<file path="src/rtl/eth_rx_mii_deframer.sv">
// MII receive deframer: strips preamble/SFD, packs nibbles (low first) into bytes, ends each frame with a status strobe.
// Optional FCS residue checking is built only when ETH_RX_CRC_CHECK_EN is defined.
module eth_rx_mii_deframer #(
    parameter int MIN_PRE_NIB = 2,
    parameter int MIN_LEN     = 64,
    parameter int MAX_LEN     = 1518
) (
    input  logic        MRxclk,
    input  logic        MRxrst,
    input  logic        rx_en_i,
    input  logic [3:0]  MRxD,
    input  logic        MRxdv,
    input  logic        MRxerr,
    output logic [7:0]  rx_data_o,
    output logic        rx_valid_o,
    output logic        rx_sof_o,
    output logic        rx_done_o,
    output logic [15:0] rx_len_o,
    output logic        rx_err_o,
    output logic        rx_dribble_o,
    output logic        rx_short_o,
    output logic        rx_long_o,
    output logic        rx_crc_err_o,
    output logic        rx_busy_o
);
    localparam logic [3:0]  PRE_MIN = 4'(MIN_PRE_NIB);
    localparam logic [15:0] LEN_MIN = 16'(MIN_LEN);
    localparam logic [15:0] LEN_MAX = 16'(MAX_LEN);

    typedef enum logic [2:0] {S_IDLE, S_PRE, S_DATA, S_FLUSH, S_DROP} state_t;

    state_t      state_q, state_d;
    logic [3:0]  pre_cnt_q, pre_cnt_d;
    logic        phase_q, phase_d;
    logic [3:0]  low_q, low_d;
    logic [15:0] len_q, len_d;
    logic        err_q, err_d;
    logic        dribble_q, dribble_d;
    logic        long_q, long_d;

    logic [7:0]  data_q, data_d;
    logic        valid_q, valid_d;
    logic        sof_q, sof_d;
    logic        done_q, done_d;
    logic [15:0] len_o_q, len_o_d;
    logic        err_o_q, err_o_d;
    logic        dribble_o_q, dribble_o_d;
    logic        short_o_q, short_o_d;
    logic        long_o_q, long_o_d;
    logic        busy_q, busy_d;

    always_comb begin
        state_d     = state_q;
        pre_cnt_d   = pre_cnt_q;
        phase_d     = phase_q;
        low_d       = low_q;
        len_d       = len_q;
        err_d       = err_q;
        dribble_d   = dribble_q;
        long_d      = long_q;
        data_d      = data_q;
        valid_d     = 1'b0;
        sof_d       = 1'b0;
        done_d      = 1'b0;
        len_o_d     = len_o_q;
        err_o_d     = err_o_q;
        dribble_o_d = dribble_o_q;
        short_o_d   = short_o_q;
        long_o_d    = long_o_q;

        case (state_q)
            S_IDLE: begin
                if (MRxdv) begin
                    if (rx_en_i && (MRxD == 4'h5)) begin
                        state_d   = S_PRE;
                        pre_cnt_d = 4'd1;
                    end else begin
                        state_d = S_DROP;
                    end
                end
            end
            S_PRE: begin
                if (!MRxdv) begin
                    state_d = S_IDLE;
                end else if (MRxD == 4'h5) begin
                    if (pre_cnt_q != 4'hF) pre_cnt_d = pre_cnt_q + 4'd1;
                end else if ((MRxD == 4'hD) && (pre_cnt_q >= PRE_MIN)) begin
                    state_d   = S_DATA;
                    phase_d   = 1'b0;
                    len_d     = 16'd0;
                    err_d     = 1'b0;
                    dribble_d = 1'b0;
                    long_d    = 1'b0;
                end else begin
                    state_d = S_DROP;
                end
            end
            S_DATA: begin
                if (MRxerr) err_d = 1'b1;
                if (!MRxdv) begin
                    state_d   = S_FLUSH;
                    dribble_d = phase_q;
                end else if (!phase_q) begin
                    low_d   = MRxD;
                    phase_d = 1'b1;
                end else begin
                    phase_d = 1'b0;
                    // The byte that would overrun MAX_LEN is swallowed, not emitted.
                    if (len_q >= LEN_MAX) begin
                        long_d  = 1'b1;
                        state_d = S_FLUSH;
                    end else begin
                        data_d  = {MRxD, low_q};
                        valid_d = 1'b1;
                        sof_d   = (len_q == 16'd0);
                        len_d   = (len_q == 16'hFFFF) ? len_q : len_q + 16'd1;
                    end
                end
            end
            S_FLUSH: begin
                done_d      = 1'b1;
                len_o_d     = len_q;
                err_o_d     = err_q;
                dribble_o_d = dribble_q;
                short_o_d   = (len_q < LEN_MIN);
                long_o_d    = long_q;
                state_d     = MRxdv ? S_DROP : S_IDLE;
            end
            S_DROP: begin
                if (!MRxdv) state_d = S_IDLE;
            end
            default: state_d = S_IDLE;
        endcase

        busy_d = (state_d != S_IDLE);
    end

    always_ff @(posedge MRxclk) begin
        if (MRxrst) begin
            state_q     <= S_IDLE;
            pre_cnt_q   <= 4'd0;
            phase_q     <= 1'b0;
            low_q       <= 4'd0;
            len_q       <= 16'd0;
            err_q       <= 1'b0;
            dribble_q   <= 1'b0;
            long_q      <= 1'b0;
            data_q      <= 8'd0;
            valid_q     <= 1'b0;
            sof_q       <= 1'b0;
            done_q      <= 1'b0;
            len_o_q     <= 16'd0;
            err_o_q     <= 1'b0;
            dribble_o_q <= 1'b0;
            short_o_q   <= 1'b0;
            long_o_q    <= 1'b0;
            busy_q      <= 1'b0;
        end else begin
            state_q     <= state_d;
            pre_cnt_q   <= pre_cnt_d;
            phase_q     <= phase_d;
            low_q       <= low_d;
            len_q       <= len_d;
            err_q       <= err_d;
            dribble_q   <= dribble_d;
            long_q      <= long_d;
            data_q      <= data_d;
            valid_q     <= valid_d;
            sof_q       <= sof_d;
            done_q      <= done_d;
            len_o_q     <= len_o_d;
            err_o_q     <= err_o_d;
            dribble_o_q <= dribble_o_d;
            short_o_q   <= short_o_d;
            long_o_q    <= long_o_d;
            busy_q      <= busy_d;
        end
    end

`ifdef ETH_RX_CRC_CHECK_EN
    localparam logic [31:0] CRC_RESIDUE = 32'hDEBB20E3;

    logic [31:0] crc_q, crc_d;
    logic        crc_init;
    logic        crc_err_q;

    function automatic logic [31:0] crc32_byte(input logic [31:0] c, input logic [7:0] b);
        logic [31:0] r;
        r = c ^ {24'h0, b};
        for (int i = 0; i < 8; i++) begin
            r = r[0] ? ((r >> 1) ^ 32'hEDB88320) : (r >> 1);
        end
        return r;
    endfunction

    assign crc_init = (state_q == S_PRE) && (state_d == S_DATA);

    always_comb begin
        crc_d = crc_q;
        if (crc_init)     crc_d = 32'hFFFFFFFF;
        else if (valid_d) crc_d = crc32_byte(crc_q, data_d);
    end

    // Residue compare runs on the raw register, FCS bytes already folded in.
    always_ff @(posedge MRxclk) begin
        if (MRxrst) begin
            crc_q     <= 32'd0;
            crc_err_q <= 1'b0;
        end else begin
            crc_q <= crc_d;
            if (state_q == S_FLUSH) crc_err_q <= (crc_q != CRC_RESIDUE) | long_q;
        end
    end

    assign rx_crc_err_o = crc_err_q;
`else
    assign rx_crc_err_o = 1'b0;
`endif

    assign rx_data_o    = data_q;
    assign rx_valid_o   = valid_q;
    assign rx_sof_o     = sof_q;
    assign rx_done_o    = done_q;
    assign rx_len_o     = len_o_q;
    assign rx_err_o     = err_o_q;
    assign rx_dribble_o = dribble_o_q;
    assign rx_short_o   = short_o_q;
    assign rx_long_o    = long_o_q;
    assign rx_busy_o    = busy_q;

endmodule

</file>
<file path="config.mk">
export PLATFORM = ihp-sg13g2
export DESIGN_NAME = eth_rx_mii_deframer
export DESIGN_NICKNAME = d
export VERILOG_FILES = /design/src/rtl/eth_rx_mii_deframer.sv
export SDC_FILE = /design/constraint.sdc
export NUM_CORES = 1
export LEC_CHECK = 0
export BUFFER_PORTS_ARGS = -buffer_cell sg13g2_buf_2
export CAP_MARGIN = 10
export CORE_ASPECT_RATIO = 1.1
export CORE_MARGIN = 20
export CORE_UTILIZATION = 44
export DETAILED_ROUTE_END_ITERATION = 10
export HOLD_SLACK_MARGIN = 0.05
export MAX_ROUTING_LAYER = Metal4
export PLACE_DENSITY_LB_ADDON = 0.15
export SETUP_SLACK_MARGIN = 0.4
export SLEW_MARGIN = 30
export SYNTH_ARGS = -nofsm -noshare
export SYNTH_HDL_FRONTEND = slang
export SYNTH_SLANG_ARGS = --single-unit
</file>
<file path="constraint.sdc">
create_clock -name MRxclk -period 1.6 [get_ports MRxclk]
set_input_delay 0.32 -clock MRxclk [delete_from_list [all_inputs] [get_ports MRxclk]]
set_output_delay 0.32 -clock MRxclk [all_outputs]
set_load 0.1 [all_outputs]
</file>
# Word level (Yosys, flattened, before mapping)
# Index checks and enable logic that the tools add are counted.
[word_totals]
reg_bits = 63
inputBits = 9
wordCells = 107
[classes]
n_addsub = 2
n_lt_le_gt_ge = 3
n_eq_ne = 22
n_mux = 41
bitwise_logic = 4
reduce_logical = 17
[op_table]
columns = ["op", "count"]
rows = [
  ["$mux 16", 7],
  ["$pmux 16 s2", 1],
  ["$mux 3", 10],
  ["$ne 2x2->1 const B", 14],
  ["$mux 4", 5],
  ["$add 16x1->16 const B", 1],
  ["$eq 16x16->1 const B", 1],
  ["$ge 16x11->1 const B", 1],
  ["$logic_not 16->1", 1],
  ["$lt 16x7->1 const B", 1],
  ["$pmux 3 s5", 1],
  ["$reduce_and 5->1", 3],
  ["$mux 1", 12],
  ["$pmux 1 s2", 4],
  ["$pmux 4 s2", 1],
  ["$reduce_and 8->1", 1],
  ["$reduce_and 7->1", 1],
  ["$eq 3x2->1 const B", 2],
  ["$reduce_and 6->1", 1],
  ["$reduce_or 5->1", 1],
  ["$add 4x1->4 const B", 1],
  ["$eq 4x3->1 const B", 1],
  ["$eq 4x4->1 const B", 1],
  ["$ge 4x2->1 const B", 1],
  ["other kinds (11)", 16],
]

# Logic depth before layout (Yosys ltp)
# Gate-level depths: netlist (run 1).
[logic_depth]
ltp_word = 7
ltp_mapped = 6

# Least setup slack after synthesis (run 1)
# Ideal clock, no wire load.
[synth_path]
path_kind = "input to register"
startpoint = "input port MRxdv"
endpoint = "register len_q[4]"
setup_time_ns = 0.122
t_arrival_ns = 1.075
path_slack_ns = 0.403
path_stages = 6
n_path_buf = 1
cell_sequence = "nand3b_1 -> or2_1 -> or2_2 -> buf_8 -> nor3_2 -> mux2_1"
[synth_via]
elab_chain_len = 2
elab_cells_between_ends = 3
cone_classes = "eq/ne (2); reduce/logical (1)"
[synth_lines]
columns = ["element", "line", "text"]
rows = [
  ["start, declared", "12", "input logic MRxdv,"],
  ["$ne 2x2->1 (no line)", "-", ""],
  ["$reduce_and 8->1 (no line) (*)", "-", ""],
  ["end signal, assigned", "163", "len_q <= len_d;"],
  ["end, declared", "36", "logic [15:0] len_q, len_d;"],
]
# Mark *: on every way between the ends. The rest lies on a longest branch, timed or not.
# A chain may end at the register's enable or synchronous reset.

# Worst setup path after layout (run 1)
[layout_path]
startpoint = "register len_q[15]"
endpoint = "register len_q[4]"
[layout_via]
elab_chain_len = 3
elab_cells_between_ends = 5
cone_classes = "order compare (1); eq/ne (3); reduce/logical (1)"
[layout_lines]
columns = ["element", "line"]
rows = [
  ["$ge 16x11->1 / $eq 16x16->1 (equally long branches)", "109, 116"],
  ["$ne 2x2->1 (no line)", "-"],
  ["$reduce_and 8->1 (no line) (*)", "-"],
]
# Marks and branches as above.

==> flow_summary.json, run 1 <==
{
  "setup_violations": 0,
  "synth_area_sq_um": 5590,
  "violations": "fanout limit",
  "clock-sinks": 63,
  "finClkSkew_ns": 0.00368,
  "seq_area_frac_synth_pct": 55.2,
  "gp_congestion": 0.600,
  "core_sq_um": 12100,
  "worst-setup-path-type": "reg -> reg",
  "hold_end": "low_q[1]",
  "antenna_found_initial": 0,
  "grt_pass1_wl_um": 16300,
  "hp-class": "in -> reg",
  "slew_viol_final": 0,
  "layout-drive-gt1-share_pct": 21.6,
  "r2r_cells": 6,
  "cpLargestDelayFamily": "simple AND/OR/NAND/NOR gates",
  "num_rows": 30,
  "netlist_instances": 327,
  "crit_path_frequent_cell": "nor3_2",
  "io_buffers": 40,
  "ant_nets": 0,
  "r2r_end": "len_q[4]",
  "totalNegativeSetupSlack_ns": 0,
  "die_h_um": 158,
  "synth_area_leaders": "dfrbpq_1, a21oi_1, nand2_1",
  "critPathMaxStageDelay_ns": 0.19,
  "fmax_mhz": 851,
  "dieArea_sq_um": 23300,
  "power_density_nw_per_um2": 479,
  "clock_path_buffers": 2,
  "place_hpwl_um": 7530,
  "slew_headroom_pct": 90.7,
  "rrSetupSlack_ns": 0.42,
  "end_kind": "register",
  "drc_errors": 0,
  "cts_root_buf": "buf_4",
  "multi_input_area_sq_um": 2300,
  "antenna_cells": 0,
  "hold_path.startpoint": "MRxD[1]",
  "fillers": 682,
  "yosysTopAreaCellShare_pct": 55.2,
  "rsz0062_at_grt": "true",
  "grt_max_degree": 17,
  "fin_area_sq_um": 7060,
  "h-tree-depth": 4,
  "grt_overflow": 0,
  "wl_per_cell_um": 21.4,
  "synthFlopType": "dfrbpq_1",
  "taps": 0,
  "path_cells": "nor3_2 -> nand3b_1 -> buf_2 -> or2_2 -> nor3_2 -> mux2_1",
  "vias": 2609,
  "drtIter0Drc": 146,
  "area_growth_syn_to_layout_pct": 26.2,
  "fin_crit_sh_pct": 73.4,
  "crit_buf_inv": 1,
  "routed_wl_um": 10200,
  "track_usage_pct": 8.83,
  "worst-endpoint-arrival_ns": 1.39,
  "status": "finished, violations left",
  "drv_cap": 0,
  "cp_max_fo": 3,
  "fanout_violations": 1,
  "reg2reg_from": "len_q[15]",
  "ir_drop_v": 0.00861,
  "cts_tree": "built",
  "numCtsBuffers": 17,
  "place_area_sq_um": 6410,
  "first_pass_iters": 4,
  "worst_hold_path.num_cells": 3,
  "vias_per_cell": 5.47,
  "fin_nets": 487,
  "start_util_pct": 46.1,
  "dpl_worst_slack_ns": 0.165,
  "worstSkewPairLatency_ns": 0.33,
  "worst_pin_slew_ns": 0.233,
  "synth_seq_cells": 63,
  "holdBufCountCts": 0,
  "min_period_ns": 1.18,
  "yosys_warnings": 1,
  "hold_violations": 0,
  "fin_hold_ws_ns": 0.184,
  "startpoint_type": "register",
  "syn_avg_cell_area_sq_um": 17.1,
  "io_pins": 42,
  "grt_pass1_vias": 2691,
  "regArea_sq_um": 3110,
  "yosysMostFrequentCell": "dfrbpq_1",
  "setup_ws_ns": 0.425,
  "worstPathRequired_ns": 1.81,
  "ys_top_cells_by_count": "dfrbpq_1, nand2_1, a21oi_1",
  "p_leak_nw": 346,
  "clkTransAtPathRegs_ns": 0.03,
  "die_w_um": 147,
  "critical-path-slowest-cell": "dfrbpq_2",
  "synth_cell_types": 38,
  "post-synth-top-area-cell": "dfrbpq_1"
}
==> state kept, by name, summed over array words and instances, names as in the netlist, 3 cells and up <==
| name | cells |
|---|---|
| rx_data_o | 8 |
| rx_len_o | 16 |
| state_q | 3 |
| pre_cnt_q | 4 |
| len_q | 16 |
| low_q | 4 |
==> worst min-delay path, stage by stage <==
cell     delay [ns]
buf_2          0.07
nand2_1        0.03
a21oi_1        0.05
==> through the flow <==
step / instances / utilization, % / total power [mW]
2_1_floorplan: 389 / - / 2.20
3_3_place_gp: 438 / 52.8 / 2.22
3_5_place_dp: 438 / 52.8 / 2.22
4_1_cts: 464 / 56.7 / 3.41
5_1_grt: 477 / 58.1 / 3.48
6_report: 477 / 58.1 / 3.38
==> repair_timing <==
item | 4_1_cts | 5_1_grt
setup buffers | 8 | 13
pin swaps | 5 | 13
gates resized for setup | 5 | 28
setup endpoints to repair | 13 | 52
==> worst max-delay path by stage <==
stage / startpoint / end / slack (ns) / depth (start not counted)
finish: len_q[15] / len_q[4] / 0.42 / 6
global route: len_q[12] / rx_data_o[0] / 0.33 / 7
CTS: len_q[7] / len_q[0] / 0.39 / 5
detailed placement: MRxdv / rx_data_o[0] / 0.16 / 6
global placement: MRxdv / rx_data_o[5] / 0.20 / 6
floorplan: MRxdv / len_q[4] / 0.40 / 6
==> layout by cell type (no fill, tap or decap), types with 14 or more instances in the layout <==
cell      instances
and2_1           14
a21oi_1          47
buf_8            17
nand2_1          53
buf_1            37
o21ai_1          18
dfrbpq_1         51
buf_2            48
nand3_1          14
tiehi            63
nor2_1           15
==> kinds of logic (layout without fill, tap and decap cells) <==
logic type,count (synthesis),count (layout),synth area share (%)
and+or+nand+nor,159,159,26.5
AOI/OAI and AO/OA,71,71,12.0
DFF,63,63,55.2
buffers and inverters,26,114,4.12
muxes,5,5,1.62
other,2,64,0.260
xor gates and xnor gates,1,1,0.260
==> cell type report <==
class                           instances  share of cell area (%)
Clock buffer                           17                    5.55
Clock inverter                          1                  0.0771
Inverter                                9                   0.694
Multi-Input combinational cell        236                    32.5
Sequential cell                        63                    44.0
Tie cell                               64                    6.58
Timing Repair Buffer                   87                    10.5
==> where the power goes <==
| part | switching (mW) | internal (mW) |
|---|---|---|
| logic | 0.0557 | 0.0169 |
| registers | 0.00120 | 2.13 |
| clock network | 0.417 | 0.753 |
| total | 0.474 | 2.91 |
==> layer usage <==
metal	share of wire (%)	wire length [um]	global-route usage [%]	up-vias
Metal1	-	-	-	1416
Metal2	55	5600	16.5	1137
Metal3	42	4290	9.62	56
Metal4	3.0	301	0.102	0
Metal5	0	0	-	-
(Power assumes the default switching activity.)
==> run 2: changes to the inputs <==
==> constraint.sdc (replaced) <==
create_clock -name MRxclk -period 1 [get_ports MRxclk]
set_input_delay 0.2 -clock MRxclk [delete_from_list [all_inputs] [get_ports MRxclk]]
set_output_delay 0.2 -clock MRxclk [all_outputs]
set_load 0.1 [all_outputs]
==> flow_summary.json, run 2 (same netlist as run 1, synthesis figures left out) <==
{
  "antenna_found_initial": 0,
  "hold_end": "low_q[1]",
  "vias": 3130,
  "grt_max_degree": 17,
  "first_pass_iters": 4,
  "path_cells": "nor3_2 -> nand3b_1 -> buf_2 -> or2_2 -> buf_8 -> o21ai_1 -> a21oi_1",
  "grt_pass1_vias": 3040,
  "worst-setup-path-type": "reg -> reg",
  "drc_errors": 0,
  "place_hpwl_um": 8360,
  "worstPathRequired_ns": 1.21,
  "postLayoutCoreUtil_pct": 81.3,
  "drtIter0Drc": 194,
  "fin_crit_sh_pct": 115,
  "final_cell_mix": "buf_1, tiehi, dfrbpq_2",
  "start_util_pct": 46.1,
  "h-tree-depth": 4,
  "place_area_sq_um": 7160,
  "clock-sinks": 63,
  "status": "finished, violations left",
  "io_pins": 42,
  "rrSetupSlack_ns": -0.15,
  "worst_hold_path.num_cells": 4,
  "final_common_cell": "buf_1",
  "rsz0062_at_grt": "true",
  "die_w_um": 147,
  "p_leak_nw": 258,
  "placedCellCount": 498,
  "power_density_nw_per_um2": 573,
  "gp_congestion": 0.609,
  "fmax_mhz": 868,
  "area_growth_syn_to_layout_pct": 76.4,
  "setup_violations": 62,
  "grt_pass1_wl_um": 19800,
  "setup_ws_ns": -0.153,
  "end_kind": "register",
  "hold_violations": 0,
  "r2r_cells": 7,
  "grt_overflow": 0,
  "finClkSkew_ns": 0.00419,
  "dr_wl_metal3_um": 4830,
  "core_sq_um": 12100,
  "hold_path.startpoint": "MRxD[1]",
  "dieArea_sq_um": 23300,
  "ant_nets": 0,
  "numCtsBuffers": 17,
  "num_rows": 30,
  "fin_nets": 588,
  "cts_tree": "built",
  "taps": 0,
  "cp_max_fo": 8,
  "die_h_um": 158,
  "routed_wl_um": 13500,
  "drv_cap": 0,
  "cts_root_buf": "buf_4",
  "ir_drop_v": 0.00747,
  "wl_per_cell_um": 22.9,
  "violations": "fanout limit, setup timing",
  "r2r_end": "rx_data_o[4]",
  "startpoint_type": "register",
  "worst_pin_slew_ns": 0.266,
  "hp-class": "in -> reg",
  "vias_per_cell": 5.32,
  "min_period_ns": 1.15,
  "layout-drive-gt1-share_pct": 40.0,
  "dpl_worst_slack_ns": -0.232,
  "io_buffers": 40,
  "critPathMaxStageDelay_ns": 0.19,
  "layout.cells.non_filler": 588,
  "reg2reg_from": "len_q[12]",
  "route.metal4.wl_um": 622,
  "worstSkewPairLatency_ns": 0.34,
  "antenna_cells": 0,
  "critical-path-slowest-cell": "dfrbpq_1",
  "clock_path_buffers": 2,
  "slew_viol_final": 0,
  "fanout_violations": 1,
  "worst-endpoint-arrival_ns": 1.36,
  "clkTransAtPathRegs_ns": 0.03,
  "slew_headroom_pct": 89.4,
  "track_usage_pct": 10.8,
  "fin_area_sq_um": 9870,
  "fin_hold_ws_ns": 0.121,
  "cpLargestDelayFamily": "simple AND/OR/NAND/NOR gates",
  "crit_buf_inv": 2,
  "wirelength_metal2_um": 8010
}
[run 2: tightest hold or removal path: cells and delay by family]
kind	cells	cell delay [ns]
compound gates	1	0.05
buf+inv	2	0.14
simple gates	1	0.03
[run 2: stage by stage]
stage	TNS, ns	power [mW]
final	-4.76	5.65
after global routing	-8.30	5.81
after CTS	-2.64	5.67
after detailed placement	-6.16	3.58
after global placement	-3.21	3.58
after floorplan	-0.728	3.54
[run 2: repair_timing]
item                       4_1_cts  5_1_grt
gates resized for setup        144       47
setup endpoints to repair       95       95
hold endpoints to repair         2        0
setup buffers                   38       22
hold buffers                     2        0
pin swaps                       43       28
[run 2: worst max path at each step]
| stage | cells after the start | end | start |
|---|---|---|---|
| after global routing | 5 | state_q[0] | state_q[2] |
| after CTS | 7 | rx_data_o[1] | len_q[12] |
| after detailed placement | 7 | rx_len_o[2] | state_q[1] |
| after floorplan | 6 | len_q[8] | state_q[0] |
| final | 7 | rx_data_o[4] | len_q[12] |
| after global placement | 6 | pre_cnt_q[2] | MRxD[1] |
[run 2: area by class of cell]
cell class,instances,area (sq um)
Sequential cell,63,3170
Clock inverter,1,5.44
Inverter,9,49.0
Multi-Input combinational cell,236,2580
Fill cell,427,2270
Timing Repair Buffer,188,3130
Clock buffer,27,464
Tie cell,64,464
[run 2: where the power goes]
group	switching, mW	internal [mW]
clock	0.746	1.32
sequential	0.00349	3.42
combinational	0.106	0.0549
total	0.856	4.80
[run 2: routing by layer]
layer / global-route usage [%] / vias up / part of all wire [%]
Metal4: 0 / 0 / 4.6
Metal2: 22.5 / 1398 / 60
Metal5: - / - / 0
Metal1: - / 1631 / -
Metal3: 10.3 / 101 / 36
==> run 3: changes to the inputs <==
--- a/config.mk
+++ b/config.mk
@@ -5,16 +5,17 @@
 export SDC_FILE = /design/constraint.sdc
 export NUM_CORES = 1
 export LEC_CHECK = 0
-export BUFFER_PORTS_ARGS = -buffer_cell sg13g2_buf_2
 export CAP_MARGIN = 10
 export CORE_ASPECT_RATIO = 1.1
 export CORE_MARGIN = 20
-export CORE_UTILIZATION = 44
+export CORE_UTILIZATION = 40
 export DETAILED_ROUTE_END_ITERATION = 10
+export DONT_BUFFER_PORTS = 1
 export HOLD_SLACK_MARGIN = 0.05
 export MAX_ROUTING_LAYER = Metal4
 export PLACE_DENSITY_LB_ADDON = 0.15
 export SETUP_SLACK_MARGIN = 0.4
+export SKIP_CTS_REPAIR_TIMING = 1
 export SLEW_MARGIN = 30
 export SYNTH_ARGS = -nofsm -noshare
 export SYNTH_HDL_FRONTEND = slang
==> flow_summary.json, run 3 (same netlist as run 1, synthesis figures left out) <==
{
  "hold_path.startpoint": "MRxrst",
  "fin_crit_sh_pct": 119,
  "start_util_pct": 41.2,
  "taps": 0,
  "final_common_cell": "buf_1",
  "startpoint": "len_q[15]",
  "worst_pin_slew_ns": 0.234,
  "ant_nets": 0,
  "antenna_found_initial": 0,
  "hp-class": "in -> reg",
  "slew_viol_final": 0,
  "end_kind": "register",
  "reg2reg_from": "len_q[15]",
  "die_w_um": 153,
  "track_usage_pct": 8.75,
  "first_pass_iters": 4,
  "num_rows": 32,
  "dr_wl_metal3_um": 4670,
  "min_period_ns": 1.19,
  "critical-path-slowest-cell": "nor4_2",
  "numCtsBuffers": 17,
  "setup_ws_ns": -0.193,
  "worst-setup-path-type": "reg -> reg",
  "wl_per_cell_um": 22.4,
  "rsz0062_at_grt": "true",
  "io_buffers": 0,
  "dieArea_sq_um": 25000,
  "slew_headroom_pct": 90.7,
  "die_h_um": 164,
  "area_growth_syn_to_layout_pct": 56.5,
  "dpl_worst_slack_ns": -0.219,
  "wirelength_metal2_um": 7100,
  "cpLargestDelayFamily": "simple AND/OR/NAND/NOR gates",
  "drc_errors": 0,
  "fillers": 671,
  "fmax_mhz": 839,
  "antenna_cells": 0,
  "fin_hold_ws_ns": -0.0789,
  "ir_drop_v": 0.00831,
  "gp_congestion": 0.610,
  "p_leak_nw": 379,
  "grt_overflow": 0,
  "place_hpwl_um": 8350,
  "worstPathRequired_ns": 1.22,
  "status": "finished, violations left",
  "worst-endpoint-arrival_ns": 1.41,
  "startpoint_type": "register",
  "drv_cap": 0,
  "fin_nets": 536,
  "final_cell_mix": "buf_1, tiehi, dfrbpq_2",
  "core_sq_um": 13600,
  "clkTransAtPathRegs_ns": 0.03,
  "h-tree-depth": 4,
  "cp_max_fo": 4,
  "critPathMaxStageDelay_ns": 0.20,
  "vias": 2807,
  "fanout_violations": 1,
  "setup_violations": 37,
  "grt_pass1_vias": 2721,
  "path_cells": "nor3_2 -> buf_1 -> nand2_2 -> nor4_2 -> buf_2 -> nand3_1 -> mux2_1",
  "postLayoutCoreUtil_pct": 64.4,
  "hold_violations": 43,
  "routed_wl_um": 12000,
  "vias_per_cell": 5.25,
  "route.metal4.wl_um": 238,
  "crit_buf_inv": 2,
  "grt_max_degree": 50,
  "cts_tree": "built",
  "cts_root_buf": "buf_4",
  "worstSkewPairLatency_ns": 0.34,
  "power_density_nw_per_um2": 635,
  "rrSetupSlack_ns": -0.19,
  "violations": "hold timing, fanout limit, setup timing",
  "clock_path_buffers": 2,
  "clock-sinks": 63,
  "layout-drive-gt1-share_pct": 33.6,
  "finClkSkew_ns": 0.00644,
  "grt_pass1_wl_um": 17600,
  "io_pins": 42,
  "drtIter0Drc": 132
}
-- run 3: where the power goes --
group	total, mW	switching (mW)	internal [mW]
registers	3.43	0.00917	3.42
clock network	2.05	0.742	1.31
logic	0.0802	0.0594	0.0207
-- run 3: stage by stage --
step	cells	total power, mW	TNS (ns)	instance area [sq um]	hold slack, ns
after floorplan	389	3.54	-0.728	6270	0.275
after global placement	480	3.53	-3.31	7000	0.276
after detailed placement	480	3.53	-4.20	7000	0.278
after CTS	507	5.60	-4.77	7460	-0.0768
after global routing	535	5.73	-7.41	8750	-0.0921
final	535	5.56	-3.60	8750	-0.0789
-- run 3: worst paths after layout --
path,endpoint,cells past startpoint
worst max-delay path,len_q[2],7
worst min-delay path,state_q[1],1
worst max register to register,len_q[2],7
worst min register to register,low_q[3],2
-- run 3: layout make-up --
class                   instances  area, sq um  share of cell area [%]
inverters                       9         49.0                   0.560
clock inverters                 1         5.44                  0.0622
flip-flops and latches         63         3170                    36.2
repair buffers                136         2090                    23.9
clock buffers                  26          457                    5.22
multi-input cells             236         2510                    28.7
tie cells                      64          464                    5.31
-- run 3: worst reg2reg max path, stage by stage, from the launching register on --
cell      delay (ns)
dfrbpq_1        0.18
nor3_2          0.12
buf_1           0.10
nand2_2         0.06
nor4_2          0.20
buf_2           0.14
nand3_1         0.12
mux2_1          0.16
-- run 3: layer usage --
layer,global-route usage (%),vias to the layer above,share of wire (%)
Metal4,0.0188,0,2.0
Metal1,-,1520,-
Metal3,9.02,58,39
Metal5,-,-,0
Metal2,17.1,1229,59
